File: src/rtl/csv_sfifo_ram_fwft.sv
// ============================================================================
// Module   : csv_sfifo_ram_fwft
// Brief    : Synchronous FIFO on a 1R1W RAM with a 1-cycle registered read.
//            The read port is first-word-fall-through with valid/ready
//            handshake and sustains one pop per cycle. A level count and
//            almost-full / almost-empty flags are also provided.
//            Optional macro CSV_SFIFO_ERR_EN builds sticky overflow and
//            underflow detection; without it both flags are tied low.
// Revision : 1.0 - initial release
// ============================================================================
`default_nettype none

module csv_sfifo_ram_fwft #(
  parameter int WIDTH         = 8,
  parameter int DEPTH         = 16,
  parameter int ADDR_WIDTH    = $clog2(DEPTH),
  parameter int CNT_WIDTH     = $clog2(DEPTH + 1),
  parameter int AFULL_THRESH  = DEPTH - 2,
  parameter int AEMPTY_THRESH = 2
) (
  input  logic                 clk,
  input  logic                 reset,
  input  logic [WIDTH-1:0]     i_wdata,
  input  logic                 i_wreq,
  output logic                 o_wready,
  output logic [WIDTH-1:0]     o_rdata,
  output logic                 o_rvalid,
  input  logic                 i_rreq,
  output logic                 o_full,
  output logic                 o_empty,
  output logic                 o_afull,
  output logic                 o_aempty,
  output logic [CNT_WIDTH-1:0] o_count,
  output logic                 o_overflow,
  output logic                 o_underflow
);

  localparam logic [ADDR_WIDTH-1:0] c_last_addr = ADDR_WIDTH'(DEPTH - 1);
  localparam logic [CNT_WIDTH-1:0]  c_depth     = CNT_WIDTH'(DEPTH);
  localparam logic [CNT_WIDTH-1:0]  c_afull     = CNT_WIDTH'(AFULL_THRESH);
  localparam logic [CNT_WIDTH-1:0]  c_aempty    = CNT_WIDTH'(AEMPTY_THRESH);

  // Storage array; no reset so it can map onto a RAM macro.
  logic [WIDTH-1:0]      mem_q [DEPTH];

  logic [ADDR_WIDTH-1:0] wr_ptr_q, rd_ptr_q;
  // count_q: every word held; ram_cnt_q: words still sitting in the array.
  logic [CNT_WIDTH-1:0]  count_q, count_d;
  logic [CNT_WIDTH-1:0]  ram_cnt_q, ram_cnt_d;

  // RAM read register; its content is a live word while infl_q is set.
  logic [WIDTH-1:0]      ram_rdata_q;
  logic                  infl_q;

  // Output stage: head is the oldest buffered word, skid the next one.
  logic [WIDTH-1:0]      head_q, head_d, skid_q, skid_d;
  logic                  head_v_q, head_v_d, skid_v_q, skid_v_d;

  logic                  w_full;
  logic                  w_wr;
  logic                  w_pop;
  logic                  w_rvalid;
  logic                  w_issue;
  logic [WIDTH-1:0]      w_first;
  logic [WIDTH-1:0]      w_second;
  logic                  w_second_v;
  logic [1:0]            w_occ_after;

  assign w_full   = (count_q == c_depth);
  assign w_wr     = i_wreq & ~w_full;

  // The in-flight word is presented directly, which gives the 2-cycle
  // write-to-valid latency without an extra register stage.
  assign w_rvalid = head_v_q | infl_q;
  assign w_first  = head_v_q ? head_q : ram_rdata_q;
  assign w_pop    = i_rreq & w_rvalid;

  // Second-oldest word: skid if present, otherwise the arriving RAM word.
  assign w_second   = skid_v_q ? skid_q : ram_rdata_q;
  assign w_second_v = head_v_q & (skid_v_q | infl_q);

  // Occupancy seen after this cycle's pop; counting the pop lets a read
  // issue every cycle while popping, so there is no bubble.
  assign w_occ_after = 2'(head_v_q) + 2'(skid_v_q) + 2'(infl_q) - 2'(w_pop);
  assign w_issue     = (ram_cnt_q != '0) && (w_occ_after < 2'd2);

  // Output-stage next state: drop the head on pop, compact the rest.
  always_comb begin
    head_d   = head_q;
    head_v_d = head_v_q;
    skid_d   = skid_q;
    skid_v_d = skid_v_q;
    if (w_pop) begin
      head_d   = w_second;
      head_v_d = w_second_v;
      skid_v_d = 1'b0;
    end else begin
      head_d   = w_first;
      head_v_d = w_rvalid;
      skid_d   = w_second;
      skid_v_d = w_second_v;
    end
  end

  // Level bookkeeping: total words and words still in the array.
  always_comb begin
    count_d   = count_q;
    ram_cnt_d = ram_cnt_q;
    case ({w_wr, w_pop})
      2'b10:   count_d = count_q + 1'b1;
      2'b01:   count_d = count_q - 1'b1;
      default: count_d = count_q;
    endcase
    case ({w_wr, w_issue})
      2'b10:   ram_cnt_d = ram_cnt_q + 1'b1;
      2'b01:   ram_cnt_d = ram_cnt_q - 1'b1;
      default: ram_cnt_d = ram_cnt_q;
    endcase
  end

  // Array write port.
  always_ff @(posedge clk) begin
    if (w_wr) begin
      mem_q[wr_ptr_q] <= i_wdata;
    end
  end

  // Pointers, levels, read register and output stage.
  always_ff @(posedge clk) begin
    if (reset) begin
      wr_ptr_q    <= '0;
      rd_ptr_q    <= '0;
      count_q     <= '0;
      ram_cnt_q   <= '0;
      ram_rdata_q <= '0;
      infl_q      <= 1'b0;
      head_q      <= '0;
      head_v_q    <= 1'b0;
      skid_q      <= '0;
      skid_v_q    <= 1'b0;
    end else begin
      if (w_wr) begin
        wr_ptr_q <= (wr_ptr_q == c_last_addr) ? '0 : wr_ptr_q + 1'b1;
      end
      if (w_issue) begin
        rd_ptr_q    <= (rd_ptr_q == c_last_addr) ? '0 : rd_ptr_q + 1'b1;
        ram_rdata_q <= mem_q[rd_ptr_q];
      end
      infl_q    <= w_issue;
      count_q   <= count_d;
      ram_cnt_q <= ram_cnt_d;
      head_q    <= head_d;
      head_v_q  <= head_v_d;
      skid_q    <= skid_d;
      skid_v_q  <= skid_v_d;
    end
  end

`ifdef CSV_SFIFO_ERR_EN
  logic ovf_q;
  logic unf_q;

  // Sticky error capture: write while full, read while nothing valid.
  always_ff @(posedge clk) begin
    if (reset) begin
      ovf_q <= 1'b0;
      unf_q <= 1'b0;
    end else begin
      if (i_wreq & w_full) begin
        ovf_q <= 1'b1;
      end
      if (i_rreq & ~w_rvalid) begin
        unf_q <= 1'b1;
      end
    end
  end

  assign o_overflow  = ovf_q;
  assign o_underflow = unf_q;
`else
  assign o_overflow  = 1'b0;
  assign o_underflow = 1'b0;
`endif

  assign o_wready = ~w_full;
  assign o_full   = w_full;
  assign o_empty  = (count_q == '0);
  assign o_afull  = (count_q >= c_afull);
  assign o_aempty = (count_q <= c_aempty);
  assign o_count  = count_q;
  assign o_rvalid = w_rvalid;
  assign o_rdata  = w_first;

endmodule

`default_nettype wire
File: config.mk
export PLATFORM = asap7
export DESIGN_NAME = csv_sfifo_ram_fwft
export DESIGN_NICKNAME = d
export VERILOG_FILES = /design/src/rtl/csv_sfifo_ram_fwft.sv
export SDC_FILE = /design/constraint.sdc
export NUM_CORES = 1
export LEC_CHECK = 0
export ABC_CLOCK_PERIOD_IN_PS = 400
export BUFFER_PORTS_ARGS = -buffer_cell BUFx2_ASAP7_75t_R
export CELL_PAD_IN_SITES_DETAIL_PLACEMENT = 0
export CELL_PAD_IN_SITES_GLOBAL_PLACEMENT = 2
export CORE_ASPECT_RATIO = 1.75
export CORE_MARGIN = 2
export CORE_UTILIZATION = 42
export CORNER = TC
export CTS_BUF_LIST = BUFx16f_ASAP7_75t_R
export DETAILED_ROUTE_END_ITERATION = 6
export PLACE_DENSITY = 0.79
export REMOVE_ABC_BUFFERS = 1
export SLEW_MARGIN = 10
export SYNTH_ARGS = -nofsm -noshare
export SYNTH_HDL_FRONTEND = slang
export SYNTH_SLANG_ARGS = --single-unit
File: constraint.sdc
# times in ps, capacitances in fF
create_clock -name clk -period 400 [get_ports clk]
set_input_delay 20 -clock clk [delete_from_list [all_inputs] [get_ports clk]]
set_output_delay 20 -clock clk [all_outputs]
set_load 2 [all_outputs]
==> results.md, run 1 <==
### Critical path
- worst setup slack for register-to-register paths: 38 ps
- type of destination of the critical path: register
- Critical R2R Launch: o_count[1]$_SDFFE_PP0P_
- Setup crit start kind: register
- type of the worst setup path: register to register
- maximum fanout along the worst path: 7
- Critical Path RT: 452 ps
- worst reg2reg path depth: 10
- data arrival time at the worst-slack endpoint: 414 ps
- endpoint of the worst register-to-register path: ram_cnt_q[3]$_SDFFE_PP0P_

### Detailed routing
- vias after detailed routing: 7723
- number of iterations in the first detailed-routing pass: 4
- drt initial violations: 165
- wirelength, routed: 2450 um
- DR DRC count: 0
- Routed WL per cell: 2.15 um
- Vias per Instance: 6.76
- post-route ant nets: 0

### Clock network
- maximum root-to-sink buffer count: 2
- Num CTS Buffers: 17
- count of clock tree sinks: 173
- master cell of the clock root buffer: BUFx16f_ASAP7_75t_R
- Gates resized, CTS repair: 0
- Clock Latency Late Sink: 62 ps
- clock tree from TritonCTS: built
- Worst-path clk slew: 12 ps
- H-tree lvl count: 4

### Final layout
- FILL cells: 1529
- share of final-layout standard cells stronger than drive strength 1: 26.0%
- post-synthesis to final-layout area growth: 8.24%
- Inserted Diodes: 0
- most common library cell in the layout ignoring fill and taps: DFFHQNx1_ASAP7_75t_R
- highest-count cells in the layout ignoring fill and taps: DFFHQNx1_ASAP7_75t_R, AO21x1_ASAP7_75t_R, NAND2x1_ASAP7_75t_R, NOR2x1_ASAP7_75t_R, INVx1_ASAP7_75t_R
- nets@finish: 980
- cell area after layout: 134 um^2

### Global routing
- gr usage total: 6.71%
- remaining global-route overflow: 0
- first-pass GRT wire length: 3760 um
- maximum number of pins on one net before global-route repair: 38
- vias in the first global route: 7057

### Floorplanning
- area inside the core boundary: 288 um^2
- I/O pin count: 33
- initial standard-cell utilization of the core: 42.8%
- die outline area: 452 um^2
- horizontal die dimension: 17.0 um
- Die Y-Extent: 26.7 um
- standard-cell rows: 83

### Hold path
- kind of path behind the tightest hold check: primary input to register
- end point of the most critical hold path: head_v_q$_SDFF_PP0_
- origin of the worst min-delay path: reset
- count of cells along the worst hold path: 4

### Power and ir drop
- standby leakage power: 119 nW
- worst ir drop on vdd: 4.71 mV
- Power per Cell Area: 16200 nW/um^2

### Logic synthesis
- post-synthesis cell type count: 37
- Avg Inst Size Synth: 0.128 um^2
- post-synthesis instance area: 123 um^2
- number of warnings issued by yosys: 1
- cells after synthesis: 966
- flip-flop and latch count after synthesis: 173
- register area share after synthesis: 40.9%

### Placement
- total cell area at the placement stage: 126 um^2
- Port Buf Inserts: 30
- RD Place Congestion: 0.568
- half-perimeter wire length after placement: 1730 um

### STA
- setup clock skew after layout: 6.96 ps
- transition time at the pin with the least slew margin: 228 ps
- fin crit share: 90.5%
- Min Clock Period, post-route: 362 ps
- Fin Setup TNS: 0 ps
- Max-slew headroom: 28.8%
- number of max-slew violations in the final report: 0
- Final Hold Vio Count: 0
- setup repair after global routing missed its margin: false
- Max Freq: 2760 MHz
- setup-violating endpoint count in the final report: 0

### Run status
- outcome: finished, final reports clean

### Job
- number of max-capacitance violations reported: 0

==> timing repair <==
action | in CTS | in global routing
hold buffers | 4 | 0
hold endpoints to repair | 10 | 0
setup buffers | 0 | 0
==> cell usage after synthesis <==
cell type | count | share of area [%]
OA221x2_ASAP7_75t_R | 1 | 0.19
OA211x2_ASAP7_75t_R | 53 | 5.0
AND4x1_ASAP7_75t_R | 9 | 0.74
OR4x1_ASAP7_75t_R | 1 | 0.083
FAx1_ASAP7_75t_R | 4 | 0.66
INVx1_ASAP7_75t_R | 82 | 2.9
OA31x2_ASAP7_75t_R | 5 | 0.89
BUFx3_ASAP7_75t_R | 22 | 1.6
AOI21x1_ASAP7_75t_R | 2 | 0.19
DFFHQNx1_ASAP7_75t_R | 173 | 41
OR5x1_ASAP7_75t_R | 4 | 0.38
XNOR2x2_ASAP7_75t_R | 8 | 1.0
BUFx2_ASAP7_75t_R | 51 | 3.0
AO21x2_ASAP7_75t_R | 2 | 0.17
INVx4_ASAP7_75t_R | 1 | 0.071
BUFx4f_ASAP7_75t_R | 6 | 0.57
OR2x2_ASAP7_75t_R | 5 | 0.35
MAJx2_ASAP7_75t_R | 1 | 0.11
AO31x2_ASAP7_75t_R | 1 | 0.19
NAND2x1_ASAP7_75t_R | 115 | 8.2
AND3x1_ASAP7_75t_R | 21 | 1.5
AND2x2_ASAP7_75t_R | 44 | 3.1
XOR2x2_ASAP7_75t_R | 1 | 0.13
OR3x1_ASAP7_75t_R | 17 | 1.2
AO33x2_ASAP7_75t_R | 8 | 0.95
AND5x2_ASAP7_75t_R | 1 | 0.24
NOR3x1_ASAP7_75t_R | 1 | 0.13
BUFx6f_ASAP7_75t_R | 7 | 0.83
OAI21x1_ASAP7_75t_R | 27 | 2.6
AO21x1_ASAP7_75t_R | 143 | 10
NAND3x1_ASAP7_75t_R | 1 | 0.13
TIELOx1_ASAP7_75t_R | 1 | 0.035
NAND3x2_ASAP7_75t_R | 1 | 0.24
AO221x1_ASAP7_75t_R | 4 | 0.47
NOR2x1_ASAP7_75t_R | 110 | 7.8
AOI221x1_ASAP7_75t_R | 8 | 1.3
OA21x2_ASAP7_75t_R | 25 | 2.1
==> layer usage <==
layer / wire length (um) / vias to the layer above / global-route usage (%)
M4: 103 / 34 / 1.55
M6: 0 / 0 / 0
M3: 1350 / 232 / 15.4
M1: - / 3189 / -
M7: 0 / - / 0
M5: 48 / 0 / 1.86
M2: 948 / 4268 / 13.4
==> worst max-delay path by stage <==
stage	startpoint	end	slack, ps	depth (start not counted)
5_1_grt	o_count[1]$_SDFFE_PP0P_	ram_cnt_q[3]$_SDFFE_PP0P_	21	10
2_1_floorplan	rd_ptr_q[0]$_SDFFE_PP0P_	ram_rdata_q[5]$_SDFFE_PP0P_	-295	5
3_5_place_dp	infl_q$_SDFF_PP0_	ram_cnt_q[3]$_SDFFE_PP0P_	46	10
3_3_place_gp	infl_q$_SDFF_PP0_	ram_cnt_q[3]$_SDFFE_PP0P_	50	10
6_report	o_count[1]$_SDFFE_PP0P_	ram_cnt_q[3]$_SDFFE_PP0P_	38	10
4_1_cts	o_count[1]$_SDFFE_PP0P_	ram_cnt_q[3]$_SDFFE_PP0P_	40	10
==> sequential cells by signal, indices dropped and copies added, names as in the netlist, 4 cells and up <==
| register | count |
|---|---|
| rd_ptr_q | 4 |
| ram_cnt_q | 5 |
| mem_q | 128 |
| ram_rdata_q | 8 |
| wr_ptr_q | 4 |
| o_count | 5 |
| head_q | 8 |
| skid_q | 8 |
==> through the flow <==
stage,setup slack (ps),cells,hold WS [ps],util [%],power (mW)
2_1_floorplan,-295,881,14.7,-,1.47
6_report,37.9,1143,3.89,46.4,2.17
3_5_place_dp,46.5,1107,42.1,43.7,1.60
5_1_grt,21.1,1143,2.45,46.4,2.24
4_1_cts,40.4,1143,1.00,46.4,2.18
3_3_place_gp,50.0,1107,42.1,43.7,1.60
==> layout make-up <==
type                    instances  area, um^2  share of cell area [%]
well taps                     166        4.84                    3.62
inverters                      83        3.69                    2.76
clock buffers                  21        6.74                    5.04
tie cells                       2      0.0875                  0.0655
repair buffers                 64        5.22                    3.91
flip-flops and latches        173        50.5                    37.8
clock inverters                11       0.656                   0.491
multi-input cells             623        61.8                    46.3
==> logic make-up after synthesis <==
| group | share of synthesized area [%] |
|---|---|
| compound gates | 24.1 |
| fa+ha+maj | 0.768 |
| xor+xnor | 1.17 |
| simple gates | 24.1 |
| flops | 40.9 |
| buf+inv | 8.95 |
| other cells | 0.0355 |
==> worst max-delay path, cell delays in order, from the launching register on <==
cell and delay (ps):
DFFHQNx1_ASAP7_75t_R 75, AND3x1_ASAP7_75t_R 37, AO31x2_ASAP7_75t_R 32, AND2x2_ASAP7_75t_R 31, FAx1_ASAP7_75t_R 28, INVx1_ASAP7_75t_R 22
FAx1_ASAP7_75t_R 30, INVx1_ASAP7_75t_R 14, OR4x1_ASAP7_75t_R 39, AND4x1_ASAP7_75t_R 22, AO21x1_ASAP7_75t_R 22
==> report_power, final <==
part	total (mW)	leakage, nW	internal [mW]	switching [mW]
sequential	0.827	38.2	0.724	0.104
combinational	0.759	69.4	0.395	0.364
clock	0.580	11.3	0.364	0.216
Power figures use the tool's default switching activity.
==> run 2, diff against run 1 <==
- ABC_CLOCK_PERIOD_IN_PS: 400 -> 445
- CORE_UTILIZATION: 42 -> 45
- PLACE_DENSITY: 0.79 -> 0.84
- clock period: 400 -> 445 ps (I/O delays scaled with it)
==> results.md, run 2 (synthesis gave the netlist of run 1 again) <==
### STA
- transition time at the pin with the least slew margin: 250 ps
- Max Freq: 2750 MHz
- number of max-slew violations in the final report: 0
- fin crit share: 81.6%
- Fin Setup TNS: 0 ps
- Max-slew headroom: 21.9%
- Min Clock Period, post-route: 363 ps
- Final Hold Vio Count: 0
- min setup slack post-route: 81.8 ps
- setup-violating endpoint count in the final report: 0
- setup clock skew after layout: 8.27 ps
- setup repair after global routing missed its margin: false

### Detailed routing
- DR DRC count: 0
- Vias per Instance: 6.77
- post-route ant nets: 0
- vias after detailed routing: 7595
- wirelength, routed: 2400 um
- drt initial violations: 190
- Routed WL per cell: 2.14 um
- number of iterations in the first detailed-routing pass: 4

### Power and ir drop
- part of the power in combinational logic: 35.8%
- fraction of power consumed by the clock network: 25.0%
- worst ir drop on vdd: 4.68 mV
- standby leakage power: 115 nW
- Net Switching: 0.605 mW
- Flop pwr share: 39.2%
- Power Internal: 1.28 mW
- Power per Cell Area: 14400 nW/um^2
- proportion of total power due to net switching: 32.1%

### Final layout
- cell area after layout: 131 um^2
- Most flops, register: mem_q
- post-synthesis to final-layout area growth: 6.36%
- Inserted Diodes: 0
- nets@finish: 966
- most common library cell in the layout ignoring fill and taps: DFFHQNx1_ASAP7_75t_R
- Post-Route Utilization: 48.9%
- FILL cells: 1378
- highest-count cells in the layout ignoring fill and taps: DFFHQNx1_ASAP7_75t_R, AO21x1_ASAP7_75t_R, NAND2x1_ASAP7_75t_R, NOR2x1_ASAP7_75t_R, INVx1_ASAP7_75t_R
- share of final-layout standard cells stronger than drive strength 1: 24.5%
- max reg flops: 128
- count of placed standard cells in the final layout, fillers left out: 1122

### Placement
- cell count after placement: 1088
- Port Buf Inserts: 30
- half-perimeter wire length after placement: 1640 um
- RD Place Congestion: 0.552
- total cell area at the placement stage: 124 um^2
- pre-CTS setup slack: 83.0 ps

### Run status
- outcome: finished, final reports clean

### Job
- number of max-capacitance violations reported: 0

### Clock network
- Clock Latency Late Sink: 63 ps
- H-tree lvl count: 4
- master cell of the clock root buffer: BUFx16f_ASAP7_75t_R
- Worst-path clk slew: 12 ps
- Num CTS Buffers: 17
- count of clock tree sinks: 173
- clock tree from TritonCTS: built
- maximum root-to-sink buffer count: 2

### Global routing
- first-pass GRT wire length: 3730 um
- vias in the first global route: 7121
- gr usage total: 7.00%
- maximum number of pins on one net before global-route repair: 73
- remaining global-route overflow: 0

### Critical path
- type of destination of the critical path: register
- data arrival time at the worst-slack endpoint: 408 ps
- maximum fanout along the worst path: 8
- type of the worst setup path: register to register
- slowest cell on the critical path: DFFHQNx1_ASAP7_75t_R
- Worst Path Buf+Inv: 2
- Setup crit start kind: register
- biggest cell delay along the critical path: 84 ps
- Critical Path RT: 489 ps
- top cell family by delay on the critical path: simple AND/OR/NAND/NOR gates
- list of cells traversed by the critical path: AND3x1, AO31x2, AND2x2, FAx1, INVx1, FAx1, INVx1, OR4x1, AND4x1, AO21x1

### Floorplanning
- initial standard-cell utilization of the core: 46.0%
- I/O pin count: 33
- area inside the core boundary: 268 um^2
- standard-cell rows: 80
- horizontal die dimension: 16.5 um
- Die Y-Extent: 25.9 um
- die outline area: 428 um^2

### Hold path
- kind of path behind the tightest hold check: primary input to register

[run 2: cell types whose count changed in the layout (fill, tap and decap cells not counted), moves of 2 or more]
cell,change
BUFx16f_ASAP7_75t_R,-3
BUFx3_ASAP7_75t_R,-12
INVx2_ASAP7_75t_R,-2
INVx1_ASAP7_75t_R,+3
[run 2: worst register-to-register path, delay by kind of cell, from the launching register on]
family,cells,stage delay (ps)
AOI/OAI and AO/OA,2,50
adders and majority gates,2,47
buffers and inverters,2,35
DFF,1,84
and+or+nand+nor,4,129
[run 2: repair_timing]
action                    4_1_cts  5_1_grt
hold endpoints to repair        4        0
hold buffers                    3        0
gates resized for setup         0        0
setup buffers                   0        0
[run 2: power groups by stage]
stage                     clock, mW  combinational, mW  sequential (mW)
after CTS                     0.477              0.682            0.741
after detailed placement          0              0.679            0.753
after floorplan                   0              0.538            0.779
final                         0.471              0.675            0.740
after global routing          0.492              0.713            0.747
after global placement            0              0.677            0.753
[run 2: final cells by class]
class / instances / area [um^2] / share of cell area (%)
clock inverters: 13 / 0.744 / 0.567
tie cells: 2 / 0.0875 / 0.0667
clock buffers: 18 / 5.77 / 4.40
multi-input cells: 623 / 61.8 / 47.1
repair buffers: 50 / 3.95 / 3.01
well taps: 160 / 4.67 / 3.56
inverters: 83 / 3.69 / 2.81
flip-flops and latches: 173 / 50.5 / 38.5
[run 2: per-layer routing]
layer | GRT usage (%) | part of all wire, % | wire, um | up-vias
M1 | - | - | - | 3160
M2 | 14.0 | 38 | 914 | 4215
M3 | 16.0 | 55 | 1330 | 193
M4 | 1.69 | 4.7 | 112 | 27
M5 | 1.93 | 1.8 | 43 | 0
M6 | 0 | 0 | 0 | 0
M7 | 0 | 0 | 0 | -
[run 2: final timing paths]
check	startpoint	end	slack (ps)	depth (start not counted)
worst min-delay path	i_wdata[0]	mem_q[0][0]$_DFFE_PP_	3	2
worst max-delay path	o_count[3]$_SDFFE_PP0P_	ram_cnt_q[3]$_SDFFE_PP0P_	82	10
worst max register to register	o_count[3]$_SDFFE_PP0P_	ram_cnt_q[3]$_SDFFE_PP0P_	82	10
worst min register to register	mem_q[7][7]$_DFFE_PP_	mem_q[7][7]$_DFFE_PP_	52	1
[run 2: stage by stage]
stage          total power [mW]  hold WS, ps
6_report                   1.89         2.99
5_1_grt                    1.95         4.04
4_1_cts                    1.90         1.82
3_5_place_dp               1.43         45.0
3_3_place_gp               1.43         44.8
2_1_floorplan              1.32         17.0
==> run 3, diff against run 2 <==
- ABC_CLOCK_PERIOD_IN_PS: 445 -> 320
- CORE_UTILIZATION: 45 -> 38
- PLACE_DENSITY: 0.84 -> 0.76
- clock period: 445 -> 320 ps (I/O delays scaled with it)
==> results.md, run 3 (synthesis gave the netlist of run 1 again) <==
### Power and ir drop
- Power Internal: 1.84 mW
- Net Switching: 0.873 mW
- Power Total: 2.71 mW
- standby leakage power: 126 nW
- Flop pwr share: 37.3%
- fraction of power consumed by the clock network: 24.8%
- Power per Cell Area: 19800 nW/um^2
- worst ir drop on vdd: 7.52 mV
- proportion of total power due to net switching: 32.2%
- part of the power in combinational logic: 37.8%

### Floorplanning
- horizontal die dimension: 17.6 um
- standard-cell rows: 87
- I/O pin count: 33
- initial standard-cell utilization of the core: 38.8%
- die outline area: 490 um^2
- Die Y-Extent: 27.8 um
- area inside the core boundary: 318 um^2

### Final layout
- most common library cell in the layout ignoring fill and taps: DFFHQNx1_ASAP7_75t_R
- max reg flops: 128
- nets@finish: 1013
- cell area after layout: 137 um^2
- Most flops, register: mem_q
- post-synthesis to final-layout area growth: 11.0%
- highest-count cells in the layout ignoring fill and taps: DFFHQNx1_ASAP7_75t_R, AO21x1_ASAP7_75t_R, NAND2x1_ASAP7_75t_R, NOR2x1_ASAP7_75t_R, INVx1_ASAP7_75t_R
- share of final-layout standard cells stronger than drive strength 1: 28.4%
- Post-Route Utilization: 43.0%
- Inserted Diodes: 0

### Critical path
- data arrival time at the worst-slack endpoint: 388 ps
- biggest cell delay along the critical path: 60 ps
- Critical Path RT: 377 ps
- list of cells traversed by the critical path: MAJx2, OA221x2, AND2x4, FAx1, INVx1, FAx1, INVx1, OR4x1, AND4x1, AO21x1
- type of the worst setup path: register to register
- slowest cell on the critical path: DFFHQNx1_ASAP7_75t_R
- Setup crit start kind: register
- type of destination of the critical path: register
- top cell family by delay on the critical path: adder cells
- maximum fanout along the worst path: 3
- Worst Path Buf+Inv: 2

### Global routing
- Most Crowded Layer GR: M3
- M3 Use GR: 15.4%
- maximum number of pins on one net before global-route repair: 42
- gr usage total: 6.41%
- first-pass GRT wire length: 3880 um
- GRT M4 Usage: 1.32%
- remaining global-route overflow: 0
- vias in the first global route: 7457
- routing usage on M2: 12.1%

### Detailed routing
- total routed wire length on the M2 layer: 943 um
- number of iterations in the first detailed-routing pass: 2
- DR DRC count: 0
- M4 wire len: 98 um
- amount of wire on M3 after detailed routing: 1450 um
- Vias per Instance: 6.59
- drt initial violations: 148
- wirelength, routed: 2540 um
- post-route ant nets: 0
- vias after detailed routing: 7800
- Routed WL per cell: 2.15 um

### Clock network
- Worst-path clk slew: 12 ps
- maximum root-to-sink buffer count: 2
- clock tree from TritonCTS: built
- H-tree lvl count: 4
- count of clock tree sinks: 173
- Clock Latency Late Sink: 62 ps
- master cell of the clock root buffer: BUFx16f_ASAP7_75t_R
- Num CTS Buffers: 17

### STA
- Max Freq: 3020 MHz
- fin crit share: 103%
- Max-slew headroom: 69.4%
- Min Clock Period, post-route: 331 ps
- setup clock skew after layout: 7.30 ps
- setup-violating endpoint count in the final report: 1
- setup repair after global routing missed its margin: true
- number of max-slew violations in the final report: 0
- min setup slack post-route: -10.6 ps
- transition time at the pin with the least slew margin: 98.0 ps
- Final Hold Vio Count: 0

### Placement
- RD Place Congestion: 0.541
- Port Buf Inserts: 30
- half-perimeter wire length after placement: 1810 um
- total cell area at the placement stage: 130 um^2
- pre-CTS setup slack: -11.9 ps

### Job
- number of max-capacitance violations reported: 0

### Run status
- failing checks: negative setup slack
- outcome: complete, but fails checks

### Hold path
- kind of path behind the tightest hold check: primary input to register

-- run 3: cell types whose count changed in the layout (fill, tap and decap cells not counted), sizes merged --
cell	previous run	this run
BUF	68	115
-- run 3: stage by stage --
step                      TNS (ps)  instances  hold WS, ps
final                        -10.6       1183         4.63
after global routing         -26.3       1183         4.55
after CTS                    -10.3       1182        0.831
after detailed placement     -11.9       1147         40.5
after global placement       -9.75       1147         40.2
after floorplan              -4566        881         10.7
-- run 3: layer usage --
metal | vias to the layer above | share of wire (%)
M1 | 3254 | -
M2 | 4315 | 37
M3 | 203 | 57
M4 | 28 | 3.9
M5 | 0 | 1.8
M6 | 0 | 0
M7 | - | 0
-- run 3: path summary, 6_finish.rpt --
path / from / slack (ps) / to / cells after the start
max: infl_q$_SDFF_PP0_ / -11 / ram_cnt_q[3]$_SDFFE_PP0P_ / 10
min: i_wdata[5] / 5 / mem_q[12][5]$_DFFE_PP_ / 2
max reg2reg: infl_q$_SDFF_PP0_ / -11 / ram_cnt_q[3]$_SDFFE_PP0P_ / 10
min reg2reg: mem_q[15][3]$_DFFE_PP_ / 51 / mem_q[15][3]$_DFFE_PP_ / 1
-- run 3: worst reg2reg max path, delay by kind of cell, from the launching register on --
family,cells,stage delay (ps)
DFF,1,60
and+or+nand+nor,3,82
AOI/OAI and AO/OA,2,57
adders and majority gates,3,93
buffers and inverters,2,36
-- run 3: cell type report --
| type | instances | area, um^2 |
|---|---|---|
| timing repair buffer | 97 | 8.98 |
| tap | 174 | 5.07 |
| sequential | 173 | 50.5 |
| tie | 2 | 0.0875 |
| clock buffer | 18 | 5.77 |
| multi-input combinational | 623 | 61.9 |
| inverter | 83 | 3.69 |
| clock inverter | 13 | 0.948 |
| fill | 1660 | 181 |
-- run 3: power by group through the flow --
stage          clock (mW)  sequential (mW)  combinational, mW
2_1_floorplan           0             1.08              0.748
5_1_grt             0.699             1.02               1.08
6_report            0.673             1.01               1.03
3_3_place_gp            0             1.03               1.02
4_1_cts             0.682             1.01               1.03
3_5_place_dp            0             1.03               1.03
-- run 3: what timing repair did --
action                                  in CTS  in global routing
cloned                                       0                  0
endpoints found under the hold margin       17                  0
setup buffers                                0                  1
pin swaps                                    0                  2
endpoints found under the setup margin       1                  2
resized for setup                            1                  0
hold buffers                                 4                  0
